===== config.mk =====
export PLATFORM = ihp-sg13g2
export DESIGN_NAME = mask_add_crypt_pipe_flat
export DESIGN_NICKNAME = d
export VERILOG_FILES = /design/src/rtl/crypt_pkg.sv /design/src/rtl/mask_add_crypt_pipe_if.sv /design/src/rtl/crypt_mask_gen.sv /design/src/rtl/mask_add_crypt_pipe.sv /design/src/flat_wrapper.sv
export SDC_FILE = /design/constraint.sdc
export NUM_CORES = 1
export LEC_CHECK = 0
export BUFFER_PORTS_ARGS = -buffer_cell sg13g2_buf_1
export CAP_MARGIN = 20
export CORE_MARGIN = 20
export CORE_UTILIZATION = 55
export CTS_CLUSTER_SIZE = 7
export DETAILED_ROUTE_END_ITERATION = 8
export PLACE_DENSITY_LB_ADDON = 0.25
export REMOVE_ABC_BUFFERS = 1
export SYNTH_ARGS = -nofsm -noshare
export SYNTH_HDL_FRONTEND = slang
export SYNTH_SLANG_ARGS = --single-unit

===== constraint.sdc =====
create_clock -name clk -period 2.27 [get_ports clk]
set_input_delay 0 -clock clk [delete_from_list [all_inputs] [get_ports clk]]
set_output_delay 0 -clock clk [all_outputs]
set_load 0.01 [all_outputs]

===== src/rtl/crypt_pkg.sv =====
// Shared definitions for the mask-and-add crypt blocks.
//   ENC / DEC   : encodings of the one-bit mode field
//   DEF_*       : default widths, LFSR seed and Galois feedback taps
//   out_w()     : packed word width {key, x[DATA_W:0], tag}
package crypt_pkg;

  localparam logic ENC = 1'b0;
  localparam logic DEC = 1'b1;

  localparam int DEF_DATA_W = 60;
  localparam int DEF_KEY_W  = 11;
  localparam int DEF_TAG_W  = 6;

  localparam logic [10:0] DEF_SEED = 11'h001;
  localparam logic [10:0] DEF_TAPS = 11'h005;

  // Key field, masked sum with its carry bit, then tag.
  function automatic int out_w(input int data_w, input int key_w, input int tag_w);
    return key_w + data_w + 1 + tag_w;
  endfunction

endpackage


===== src/rtl/mask_add_crypt_pipe_if.sv =====
// Handshake bundle between the data source, the crypt pipe and the channel packer.
//   in_valid/in_ready/in_mode/in_word    : request channel (source -> pipe)
//   out_valid/out_ready/out_mode/
//   out_word/out_err                     : result channel (pipe -> packer)
// master = the testbench/system side driving requests and accepting results,
// slave  = the crypt pipe itself.
interface mask_add_crypt_pipe_if import crypt_pkg::*; #(
  parameter int DATA_W = DEF_DATA_W,
  parameter int KEY_W  = DEF_KEY_W,
  parameter int TAG_W  = DEF_TAG_W
);

  localparam int OUT_W = out_w(DATA_W, KEY_W, TAG_W);

  logic             in_valid;
  logic             in_ready;
  logic             in_mode;
  logic [OUT_W-1:0] in_word;

  logic             out_valid;
  logic             out_ready;
  logic             out_mode;
  logic [OUT_W-1:0] out_word;
  logic             out_err;

  modport master (
    output in_valid, in_mode, in_word, out_ready,
    input  in_ready, out_valid, out_mode, out_word, out_err
  );

  modport slave (
    input  in_valid, in_mode, in_word, out_ready,
    output in_ready, out_valid, out_mode, out_word, out_err
  );

endinterface


===== src/rtl/crypt_mask_gen.sv =====
// Combinational key -> mask expansion.
//   key  in  KEY_W  : mask seed
//   mask out DATA_W : KEY_W-bit groups, LSB group first; groups whose index
//                     mod 4 is 2 or 3 carry ~key, the others carry key. The
//                     top partial group keeps only the low bits of its value.
module crypt_mask_gen import crypt_pkg::*; #(
  parameter int DATA_W = DEF_DATA_W,
  parameter int KEY_W  = DEF_KEY_W
) (
  input  logic [KEY_W-1:0]  key,
  output logic [DATA_W-1:0] mask
);

  // Each mask bit maps to a fixed key bit, so the whole expansion is wiring
  // plus inverters; the partial top group falls out of the truncated loop.
  for (genvar i = 0; i < DATA_W; i++) begin : g_bit
    localparam int GRP = i / KEY_W;
    localparam int BIT = i % KEY_W;
    if ((GRP % 4) >= 2) begin : g_inv
      assign mask[i] = ~key[BIT];
    end else begin : g_pass
      assign mask[i] = key[BIT];
    end
  end

endmodule


===== src/rtl/mask_add_crypt_pipe.sv =====
// Two-stage pipelined mask-and-add encryptor/decryptor.
//   clk       in  : rising-edge clock
//   rst_n     in  : asynchronous active-low reset
//   seed_load in  : reload the key LFSR from seed_val (0 loads 1)
//   seed_val  in  : new LFSR seed
//   bus       slave modport of mask_add_crypt_pipe_if:
//     encrypt: out_word = {key, data + mask (with carry), tag}, key from the
//              LFSR, tag from a wrapping counter; both advance on acceptance.
//     decrypt: out_word = {0, 0, x - mask, tag} with key/x/tag unpacked from
//              in_word; out_err flags a borrow out of x - mask.
module mask_add_crypt_pipe import crypt_pkg::*; #(
  parameter int               DATA_W = DEF_DATA_W,
  parameter int               KEY_W  = DEF_KEY_W,
  parameter int               TAG_W  = DEF_TAG_W,
  parameter logic [KEY_W-1:0] SEED   = KEY_W'(DEF_SEED),
  parameter logic [KEY_W-1:0] TAPS   = KEY_W'(DEF_TAPS)
) (
  input  logic                  clk,
  input  logic                  rst_n,
  input  logic                  seed_load,
  input  logic [KEY_W-1:0]      seed_val,
  mask_add_crypt_pipe_if.slave  bus
);

  localparam int OUT_W = out_w(DATA_W, KEY_W, TAG_W);
  localparam int X_W   = DATA_W + 1;

  // Key/tag generator state
  logic [KEY_W-1:0]  lfsr;
  logic [KEY_W-1:0]  lfsr_next;
  logic [TAG_W-1:0]  tag_cnt;

  // Request decode
  logic              adv_p1;
  logic              adv_p2;
  logic              in_fire;
  logic              enc_fire;
  logic [KEY_W-1:0]  key_sel;
  logic [X_W-1:0]    x_sel;
  logic [TAG_W-1:0]  tag_sel;
  logic [DATA_W-1:0] mask_sel;

  // Stage 1 registers
  logic              vld_p1;
  logic              mode_p1;
  logic [KEY_W-1:0]  key_p1;
  logic [DATA_W-1:0] mask_p1;
  logic [X_W-1:0]    x_p1;
  logic [TAG_W-1:0]  tag_p1;

  // Stage 2 inputs and registers
  logic [OUT_W-1:0]  word_d;
  logic              err_d;
  logic              vld_p2;
  logic              mode_p2;
  logic [OUT_W-1:0]  word_p2;
  logic              err_p2;

  // Galois step: shift left, fold the tap mask in when the MSB falls out.
  function automatic logic [KEY_W-1:0] lfsr_step(input logic [KEY_W-1:0] cur);
    return {cur[KEY_W-2:0], 1'b0} ^ (cur[KEY_W-1] ? TAPS : '0);
  endfunction

  // A zero seed would lock the LFSR at zero forever.
  function automatic logic [KEY_W-1:0] seed_fix(input logic [KEY_W-1:0] val);
    return (val == '0) ? KEY_W'(1) : val;
  endfunction

  // Handshake: each stage moves when the stage ahead of it can take its word,
  // so a full pipe accepts and drains in the same cycle without a bubble.
  assign adv_p2       = !vld_p2 || bus.out_ready;
  assign adv_p1       = !vld_p1 || adv_p2;
  assign bus.in_ready = rst_n && adv_p1;
  assign in_fire      = bus.in_valid && bus.in_ready;
  assign enc_fire     = in_fire && (bus.in_mode == ENC);

  assign lfsr_next = lfsr_step(lfsr);

  // Encrypt takes key/tag from the generators; decrypt unpacks them.
  always_comb begin
    key_sel = lfsr;
    x_sel   = {1'b0, bus.in_word[DATA_W-1:0]};
    tag_sel = tag_cnt;
    if (bus.in_mode == DEC) begin
      key_sel = bus.in_word[OUT_W-1 -: KEY_W];
      x_sel   = bus.in_word[TAG_W +: X_W];
      tag_sel = bus.in_word[TAG_W-1:0];
    end
  end

  crypt_mask_gen #(
    .DATA_W (DATA_W),
    .KEY_W  (KEY_W)
  ) u_mask_gen (
    .key  (key_sel),
    .mask (mask_sel)
  );

  // The seed overrides the advance; the transaction accepted this cycle has
  // already sampled the old key through key_sel.
  always_ff @(posedge clk or negedge rst_n) begin
    if (!rst_n) begin
      lfsr    <= SEED;
      tag_cnt <= '0;
    end else begin
      if (seed_load) begin
        lfsr <= seed_fix(seed_val);
      end else if (enc_fire) begin
        lfsr <= lfsr_next;
      end
      if (enc_fire) begin
        tag_cnt <= tag_cnt + TAG_W'(1);
      end
    end
  end

  // ---- stage 0 -> stage 1: capture mode, key, mask, operand, tag ----
  always_ff @(posedge clk or negedge rst_n) begin
    if (!rst_n) begin
      vld_p1  <= 1'b0;
      mode_p1 <= ENC;
      key_p1  <= '0;
      mask_p1 <= '0;
      x_p1    <= '0;
      tag_p1  <= '0;
    end else if (adv_p1) begin
      vld_p1 <= in_fire;
      if (in_fire) begin
        mode_p1 <= bus.in_mode;
        key_p1  <= key_sel;
        mask_p1 <= mask_sel;
        x_p1    <= x_sel;
        tag_p1  <= tag_sel;
      end
    end
  end

  // Both directions work at DATA_W+1 bits: the top bit is the kept carry on
  // encrypt and the borrow (error flag) on decrypt.
  always_comb begin
    logic [X_W-1:0] sum;
    logic [X_W-1:0] diff;
    sum    = x_p1 + {1'b0, mask_p1};
    diff   = x_p1 - {1'b0, mask_p1};
    word_d = {key_p1, sum, tag_p1};
    err_d  = 1'b0;
    if (mode_p1 == DEC) begin
      word_d = {{KEY_W{1'b0}}, 1'b0, diff[DATA_W-1:0], tag_p1};
      err_d  = diff[DATA_W];
    end
  end

  // ---- stage 1 -> stage 2: register the add/sub result ----
  always_ff @(posedge clk or negedge rst_n) begin
    if (!rst_n) begin
      vld_p2  <= 1'b0;
      mode_p2 <= ENC;
      word_p2 <= '0;
      err_p2  <= 1'b0;
    end else if (adv_p2) begin
      vld_p2 <= vld_p1;
      if (vld_p1) begin
        mode_p2 <= mode_p1;
        word_p2 <= word_d;
        err_p2  <= err_d;
      end
    end
  end

  assign bus.out_valid = vld_p2;
  assign bus.out_mode  = mode_p2;
  assign bus.out_word  = word_p2;
  assign bus.out_err   = err_p2;

endmodule


===== src/flat_wrapper.sv =====
// flat-port wrapper written by rule: the top's interface ports become plain ports
module mask_add_crypt_pipe_flat import crypt_pkg::*;
#(
  parameter int               DATA_W = DEF_DATA_W,
  parameter int               KEY_W  = DEF_KEY_W,
  parameter int               TAG_W  = DEF_TAG_W,
  parameter logic [KEY_W-1:0] SEED   = KEY_W'(DEF_SEED),
  parameter logic [KEY_W-1:0] TAPS   = KEY_W'(DEF_TAPS)
)
  (clk, rst_n, seed_load, seed_val, bus_in_valid, bus_in_mode, bus_in_word, bus_out_ready, bus_in_ready, bus_out_valid, bus_out_mode, bus_out_word, bus_out_err);
  mask_add_crypt_pipe_if #(.DATA_W(DATA_W), .KEY_W(KEY_W), .TAG_W(TAG_W)) bus_i ();
  input  logic clk;
  input  logic rst_n;
  input  logic seed_load;
  input  logic [KEY_W-1:0] seed_val;
  input wire logic [$bits(bus_i.in_valid)-1:0] bus_in_valid;
  input wire logic [$bits(bus_i.in_mode)-1:0] bus_in_mode;
  input wire logic [$bits(bus_i.in_word)-1:0] bus_in_word;
  input wire logic [$bits(bus_i.out_ready)-1:0] bus_out_ready;
  output wire logic [$bits(bus_i.in_ready)-1:0] bus_in_ready;
  output wire logic [$bits(bus_i.out_valid)-1:0] bus_out_valid;
  output wire logic [$bits(bus_i.out_mode)-1:0] bus_out_mode;
  output wire logic [$bits(bus_i.out_word)-1:0] bus_out_word;
  output wire logic [$bits(bus_i.out_err)-1:0] bus_out_err;
  assign bus_i.in_valid = bus_in_valid;
  assign bus_i.in_mode = bus_in_mode;
  assign bus_i.in_word = bus_in_word;
  assign bus_i.out_ready = bus_out_ready;
  assign bus_in_ready = bus_i.in_ready;
  assign bus_out_valid = bus_i.out_valid;
  assign bus_out_mode = bus_i.out_mode;
  assign bus_out_word = bus_i.out_word;
  assign bus_out_err = bus_i.out_err;
  mask_add_crypt_pipe #(.DATA_W(DATA_W), .KEY_W(KEY_W), .TAG_W(TAG_W), .SEED(SEED), .TAPS(TAPS)) u_core (.clk(clk), .rst_n(rst_n), .seed_load(seed_load), .seed_val(seed_val), .bus(bus_i));
endmodule

==> results of run 1 <==
-- cells in the mapped netlist --
cell	number
a21o_1	59
a21o_2	2
a21oi_1	245
a21oi_2	6
a221oi_1	42
a22oi_1	34
and2_1	53
and3_1	12
and3_2	2
and4_1	5
buf_1	169
buf_16	1
buf_2	38
buf_4	17
buf_8	19
dfrbpq_1	189
inv_1	66
inv_2	5
mux2_1	54
nand2_1	249
nand2b_1	59
nand2b_2	1
nand3_1	59
nand3b_1	5
nand4_1	19
nor2_1	195
nor2_2	4
nor2b_1	84
nor3_1	57
nor3_2	3
nor4_1	23
nor4_2	1
o21ai_1	302
or2_1	33
or3_1	11
or4_1	5
xnor2_1	85
xor2_1	36
-- cells by family (layout without fill, tap and decap cells) --
group                  count (synthesis)  count (layout)
AND/OR/NAND/NOR                      880             880
AO/OA/AOI/OAI                        690             690
buffers and inverters                315            1127
flip-flops                           189             189
XOR/XNOR                             121             121
multiplexers                          54              54
-- worst max-delay path, cell delays in order (launching register included) --
cell,delay [ns]
dfrbpq_2,0.21
buf_1,0.08
a221oi_1,0.22
buf_1,0.12
a221oi_1,0.05
and2_1,0.11
or4_1,0.19
buf_2,0.10
and4_1,0.10
o21ai_1,0.10
o21ai_1,0.11
o21ai_1,0.14
nand3_1,0.15
nand3_1,0.09
a21oi_2,0.07
and2_2,0.12
a221oi_1,0.16
xnor2_1,0.14
o21ai_1,0.07
-- power breakdown --
group	internal, uW	switching (uW)	total, uW
combinational	2750	3710	6470
clock	2100	1170	3270
sequential	5710	457	6170
-- worst paths after layout --
check,start,to,slack (ns)
max in group asynchronous,rst_n,u_core.bus.out_word[41],1.15
setup reg to reg,u_core.x_p1[2],u_core.bus.out_word[47],-0.18
setup / recovery,u_core.x_p1[2],u_core.bus.out_word[47],-0.18
hold reg to reg,u_core.bus.out_word[13],u_core.bus.out_word[13],0.28
min in group asynchronous,rst_n,u_core.mask_p1[53],0.21
hold / removal,bus_in_word[38],u_core.x_p1[32],-0.01
-- through the flow --
stage | power [uW] | TNS (ns) | cells
after floorplan | 9440 | -116.29 | 2005
after global placement | 11800 | -1.37 | 2786
after detailed placement | 11900 | -2.95 | 2786
after CTS | 15500 | -0.262 | 3023
after global routing | 16700 | -7.73 | 3061
final | 15900 | -2.28 | 3061
-- per-layer routing --
| metal | wire (um) | track usage | share of wire |
|---|---|---|---|
| Metal5 | 324 | 0.00118 | 0.0038 |
| Metal2 | 40400 | 0.372 | 0.47 |
| Metal4 | 8570 | 0.0125 | 0.10 |
| Metal3 | 36800 | 0.229 | 0.43 |
-- flip-flops by register name, summed over array words and instances, names as in the netlist --
signal and cells:
u_core.bus.out_valid 1, u_core.tag_cnt 6, u_core.tag_p1 6, u_core.mask_p1 22, u_core.mode_p1 1, u_core.lfsr 11
u_core.bus.out_word 78, u_core.bus.out_mode 1, u_core.x_p1 61, u_core.vld_p1 1, u_core.bus.out_err 1
-- cell type report --
cell class	count	area (um^2)
multi-input cells	1745	17300
clock inverters	3	16.3
fillers	2506	14600
inverters	71	397
clock buffers	49	1500
repair buffers	1004	8810
flip-flops and latches	189	9300
-- cell usage in the layout, fill, tap and decap left out, drive strengths merged, types with 53 or more instances in the layout --
cell type / instances
buf: 933
o21ai: 302
a21oi: 251
nand2: 249
nor2: 199
dfrbpq: 189
dlygate4sd3: 120
xnor2: 85
nor2b: 84
inv: 74
a21o: 61
nand2b: 60
nor3: 60
nand3: 59
mux2: 54
and2: 53
-- repair_timing --
item	CTS	global route
gates resized for setup	49	68
pin swaps	53	85
setup buffers	66	56
hold buffers	120	0
endpoints found under the setup margin	29	40
gates cloned	0	0
endpoints found under the hold margin	101	0
==> metrics.cfg, run 1 <==
[synthesis]
syn_area_um2 = 29000
synthTopCellsByArea = dfrbpq_1 32%, o21ai_1 9.5%, a21oi_1 7.7%
yosysTopAreaCellShare = 0.320
synth_seq_area_share = 0.320
ys_types = 38
synth_simple_gate_area_frac = 0.258
synth_comb_area_leader = simple AND/OR/NAND/NOR gates
avgSynthCellArea_um2 = 12.9
yosysWarnings = 1
synthCells = 2249
synth_compound_area_frac = 0.235
synth_top_cell_by_area = dfrbpq_1
synth-seq-cells = 189
synthMuxAreaShare = 0.0338
synth-xor-area-share = 0.0606

[worst_setup_path]
cp-end-kind = flip-flop
arrival_ns = 2.72
critical_path.max_fanout = 6
crit_type = reg2reg
worst-r2r-cell-count = 18
crit_required_ns = 2.53
crit_path_start_kind = flip-flop

[sta]
maxClockFrequency_mhz = 408
period_needed_ns = 2.45
hold_violations = 1
setup_viol = 27
finClkSkew_ns = 0.00920
fin_crit_sh = 1.08
worst_pin_slew_ns = 0.417
slew_viol_final = 0
drv_fanout = 1
fin_hold_ws_ns = -0.0122
rsz0062_at_grt = true
relSlewSlack = 0.834
layout_setup_ws_ns = -0.184

[hold_path]
holdPathStages = 4
hold_class = in2reg

[floorplanning]
rows = 60
die_area_um2 = 72600
die_w_um = 270
io_pins = 177
core_area_um2 = 51900
initial_utilization = 0.558
nWellTaps = 0
die_h_um = 270

[detailed_routing]
wl_um = 86100
wl_per_cell_um = 28.1
initialDrtViolationCount = 1796
firstDrtPassIters = 5
drtAntennaViolNets = 0
viasPerCell = 6.48
vias = 19800
drc = 0

[cells_and_area]
area_delta_synth_final_pct = 28.9
finalNetCount = 3155
utilization = 0.719
drive_gt1_frac = 0.0804
antennaDiodeCount = 0
stdcell_area_um2 = 37300

[placement]
dp_hpwl_um = 64900
gp_congestion = 0.577
placed_area_um2 = 32600
io_buffers = 176
pre_cts_ws_ns = -0.237

[global_route]
grt_max_degree = 17
grt_pass1_vias = 18300
gr-usage-all-layers = 0.149
grt_pass1_wl_um = 128000
antenna_found_initial = 0
overflow = 0

[power_and_ir_drop]
p_leak_uw = 1.17
peakVddDrop_mv = 12.6
power.density_nw_per_um2 = 426

[clock_tree]
path_clk_slew_ns = 0.03
root_buffer = buf_8
clk_latency_ns = 0.38
cts_tree = built
cts_max_path_buffers = 3
clock-sinks = 189
ctsHtreeMaxLevel = 5
cts_made_buffers = 49

[run]
cap_violations = 0

[status]
failed_checks = hold timing, fanout limit, setup timing
status = complete, but fails checks

Note: power is estimated with default switching activity, not from simulation.
==> inputs of run 2 (changes only) <==
--- a/config.mk
+++ b/config.mk
@@ -7,8 +7,10 @@
 export LEC_CHECK = 0
 export BUFFER_PORTS_ARGS = -buffer_cell sg13g2_buf_1
 export CAP_MARGIN = 20
+export CORE_ASPECT_RATIO = 0.5
 export CORE_MARGIN = 20
-export CORE_UTILIZATION = 55
+export CORE_UTILIZATION = 56
+export CTS_BUF_LIST = sg13g2_buf_8
 export CTS_CLUSTER_SIZE = 7
 export DETAILED_ROUTE_END_ITERATION = 8
 export PLACE_DENSITY_LB_ADDON = 0.25
==> metrics.cfg, run 2 (synthesized netlist as in run 1, its figures left out) <==
[status]
status = complete, but fails checks
failed_checks = fanout limit, setup timing

[sta]
hold_violations = 0  ; -1
setup_viol = 33  ; +22%
drv_fanout = 1  ; unchanged
rsz0062_at_grt = true
period_needed_ns = 2.63  ; +0.179 ns
slew_viol_final = 0  ; unchanged
relSlewSlack = 0.819  ; -0.0149
fin_hold_ws_ns = 0.0270  ; +0.0392 ns
maxClockFrequency_mhz = 380  ; -6.8%
worst_pin_slew_ns = 0.454  ; +0.0372 ns
finClkSkew_ns = 0.0151  ; +0.00590 ns
layout_setup_ws_ns = -0.362  ; -0.179 ns
fin_crit_sh = 1.16  ; +0.0788

[worst_setup_path]
critical_path.max_fanout = 6  ; unchanged
startpoint = u_core.mask_p1[55]
r2r_slack_ns = -0.36  ; -0.18 ns
critPathTopFamily = compound AO/OA/AOI/OAI gates
critical-path-slowest-cell = a221oi_1
worst-r2r-cell-count = 17  ; -1
crit_path_frequent_cell = o21ai_1
crit_type = reg2reg
cp.depth = 17  ; -1
crit_buf_inv = 2  ; -1
crit_end = u_core.bus.out_word[63]
crit_required_ns = 2.47  ; -0.06 ns
cp_slowest_stage_delay_ns = 0.26  ; +0.04 ns
r2r_end = u_core.bus.out_word[63]
cp-end-kind = flip-flop
crit_chain = nand3_1 -> a221oi_1 -> buf_1 -> and2_2 -> or4_1 -> nand4_1 -> buf_2 -> a21oi_2 -> o21ai_1 -> o21ai_1 -> a21o_2 -> a21oi_2 -> nor3_1 -> nor3_1 -> a221oi_1 -> xor2_1 -> o21ai_1
r2r_start = u_core.mask_p1[55]
arrival_ns = 2.83  ; +0.11 ns
crit_path_start_kind = flip-flop

[detailed_routing]
wl_um = 87500  ; +1.7%
initialDrtViolationCount = 1640  ; -8.7%
top_layer = Metal5
drc = 0  ; unchanged
wl_per_cell_um = 27.8  ; -0.99%
firstDrtPassIters = 5  ; unchanged
wl_metal3_um = 39500  ; +7.4%
wl_metal4_um = 8690  ; +1.4%
wl_metal2_um = 39000  ; -3.6%
vias = 20200  ; +1.9%
viasPerCell = 6.44  ; -0.71%
drtAntennaViolNets = 0  ; unchanged

[placement]
dp_hpwl_um = 64700  ; -0.27%
gp_congestion = 0.539  ; -6.6%
pre_cts_ws_ns = -0.267  ; -0.0293 ns
placed_area_um2 = 32800  ; +0.70%
io_buffers = 176  ; unchanged

[clock_tree]
clk_latency_ns = 0.33  ; -0.05 ns
ctsHtreeMaxLevel = 5  ; unchanged
path_clk_slew_ns = 0.03  ; about the same
clock-sinks = 189  ; unchanged
root_buffer = buf_8
cts_made_buffers = 49  ; unchanged
cts_max_path_buffers = 3  ; unchanged
cts_tree = built

[floorplanning]
initial_utilization = 0.582  ; +0.0242
die_w_um = 362  ; +34%
core_area_um2 = 49800  ; -4.2%
io_pins = 177  ; unchanged
rows = 41  ; -32%
nWellTaps = 0  ; unchanged
die_area_um2 = 72600  ; about the same
die_h_um = 201  ; -25%

[global_route]
gr-usage-all-layers = 0.152  ; +0.00230
overflow = 0  ; unchanged
grt_max_degree = 17  ; unchanged
antenna_found_initial = 0  ; unchanged
grt_pass1_wl_um = 130000  ; +1.9%
grt_pass1_vias = 18900  ; +3.2%

[power_and_ir_drop]
combPwrFrac = 0.434  ; +0.027
power_uw = 15600  ; -2.2%
p_leak_uw = 1.02  ; -13%
peakVddDrop_mv = 16.8  ; +33%
power.density_nw_per_um2 = 412  ; -3.4%
power_frac_clock = 0.169  ; -0.037
p_switching_uw = 5370  ; +0.52%
switching_share = 0.345  ; +0.00934
power.internal_uw = 10200  ; -3.6%
p_seq_frac = 0.397  ; +0.009

[cells_and_area]
final_common_cell = buf_1
stdcell_area_um2 = 37800  ; +1.2%
largest_register_ffs = 78  ; unchanged
drive_gt1_frac = 0.0859  ; +0.00554
utilization = 0.760  ; +0.0405
nFillCells = 2242  ; -11%
area_delta_synth_final_pct = 30.5
antennaDiodeCount = 0  ; unchanged
finalNetCount = 3237  ; +2.6%
final_cell_mix = 855 x buf_1, 302 x o21ai_1, 244 x nand2_1, 222 x a21oi_1, 186 x nor2_1

[hold_path]
holdPathStages = 4  ; unchanged
hold_class = in2reg

[run]
cap_violations = 0  ; unchanged

run 2: cell types whose count changed in the layout (fill, tap and decap cells not counted), moves of 4 or more:
cell     delta
buf_16     -17
buf_1      +67
buf_4       +4
buf_8      +26
a21oi_2     +6
a21oi_1     -6
run 2: power by group through the flow:
stage,registers (uW),logic (uW),clock network (uW)
2_1_floorplan,6410,3030,0
3_3_place_gp,6150,5660,0
3_5_place_dp,6170,5780,0
4_1_cts,6150,6280,2610
5_1_grt,6250,7300,2770
6_report,6180,6750,2640
run 2: how the worst min path moves through the flow:
stage	slack, ns	endpoint	startpoint
5_1_grt	0.009	u_core.x_p1[15]	bus_in_word[15]
6_report	0.03	u_core.mask_p1[50]	bus_in_word[73]
3_5_place_dp	0.18	u_core.lfsr[5]	seed_val[5]
4_1_cts	0.001	u_core.x_p1[15]	bus_in_word[15]
3_3_place_gp	0.18	u_core.lfsr[6]	seed_val[6]
2_1_floorplan	0.08	bus_in_ready	rst_n
run 2: layer usage:
layer	vias to the layer above	track usage
Metal5	-	0.000744
Metal4	33	0.0124
Metal3	1359	0.251
Metal2	9219	0.356
Metal1	9615	-
run 2: repair_timing:
action                                  in CTS  in global routing
pin swaps                                   88                 98
setup buffers                              109                 73
resized for setup                           80                 67
hold buffers                               121                  0
endpoints found under the setup margin      29                 40
hold endpoints to repair                    94                  0
run 2: tightest hold or removal path, cell delays in order:
cell     delay [ns]
buf_1          0.05
mux2_1         0.10
nor2_1         0.08
a21oi_1        0.05
run 2: final cells by class:
cell class	count	area [um^2]	area share
sequential	189	9300	0.246
clock inverter	3	16.3	0.000432
multi-input combinational	1745	17300	0.459
inverter	71	415	0.0110
timing repair buffer	1086	9570	0.253
clock buffer	49	1160	0.0306
run 2: metrics by stage:
step | cells | setup TNS [ns]
after global placement | 2811 | -1.02
after global routing | 3143 | -11.50
after floorplan | 2005 | -116.29
final | 3143 | -6.26
after detailed placement | 2811 | -2.16
after CTS | 3089 | -1.19
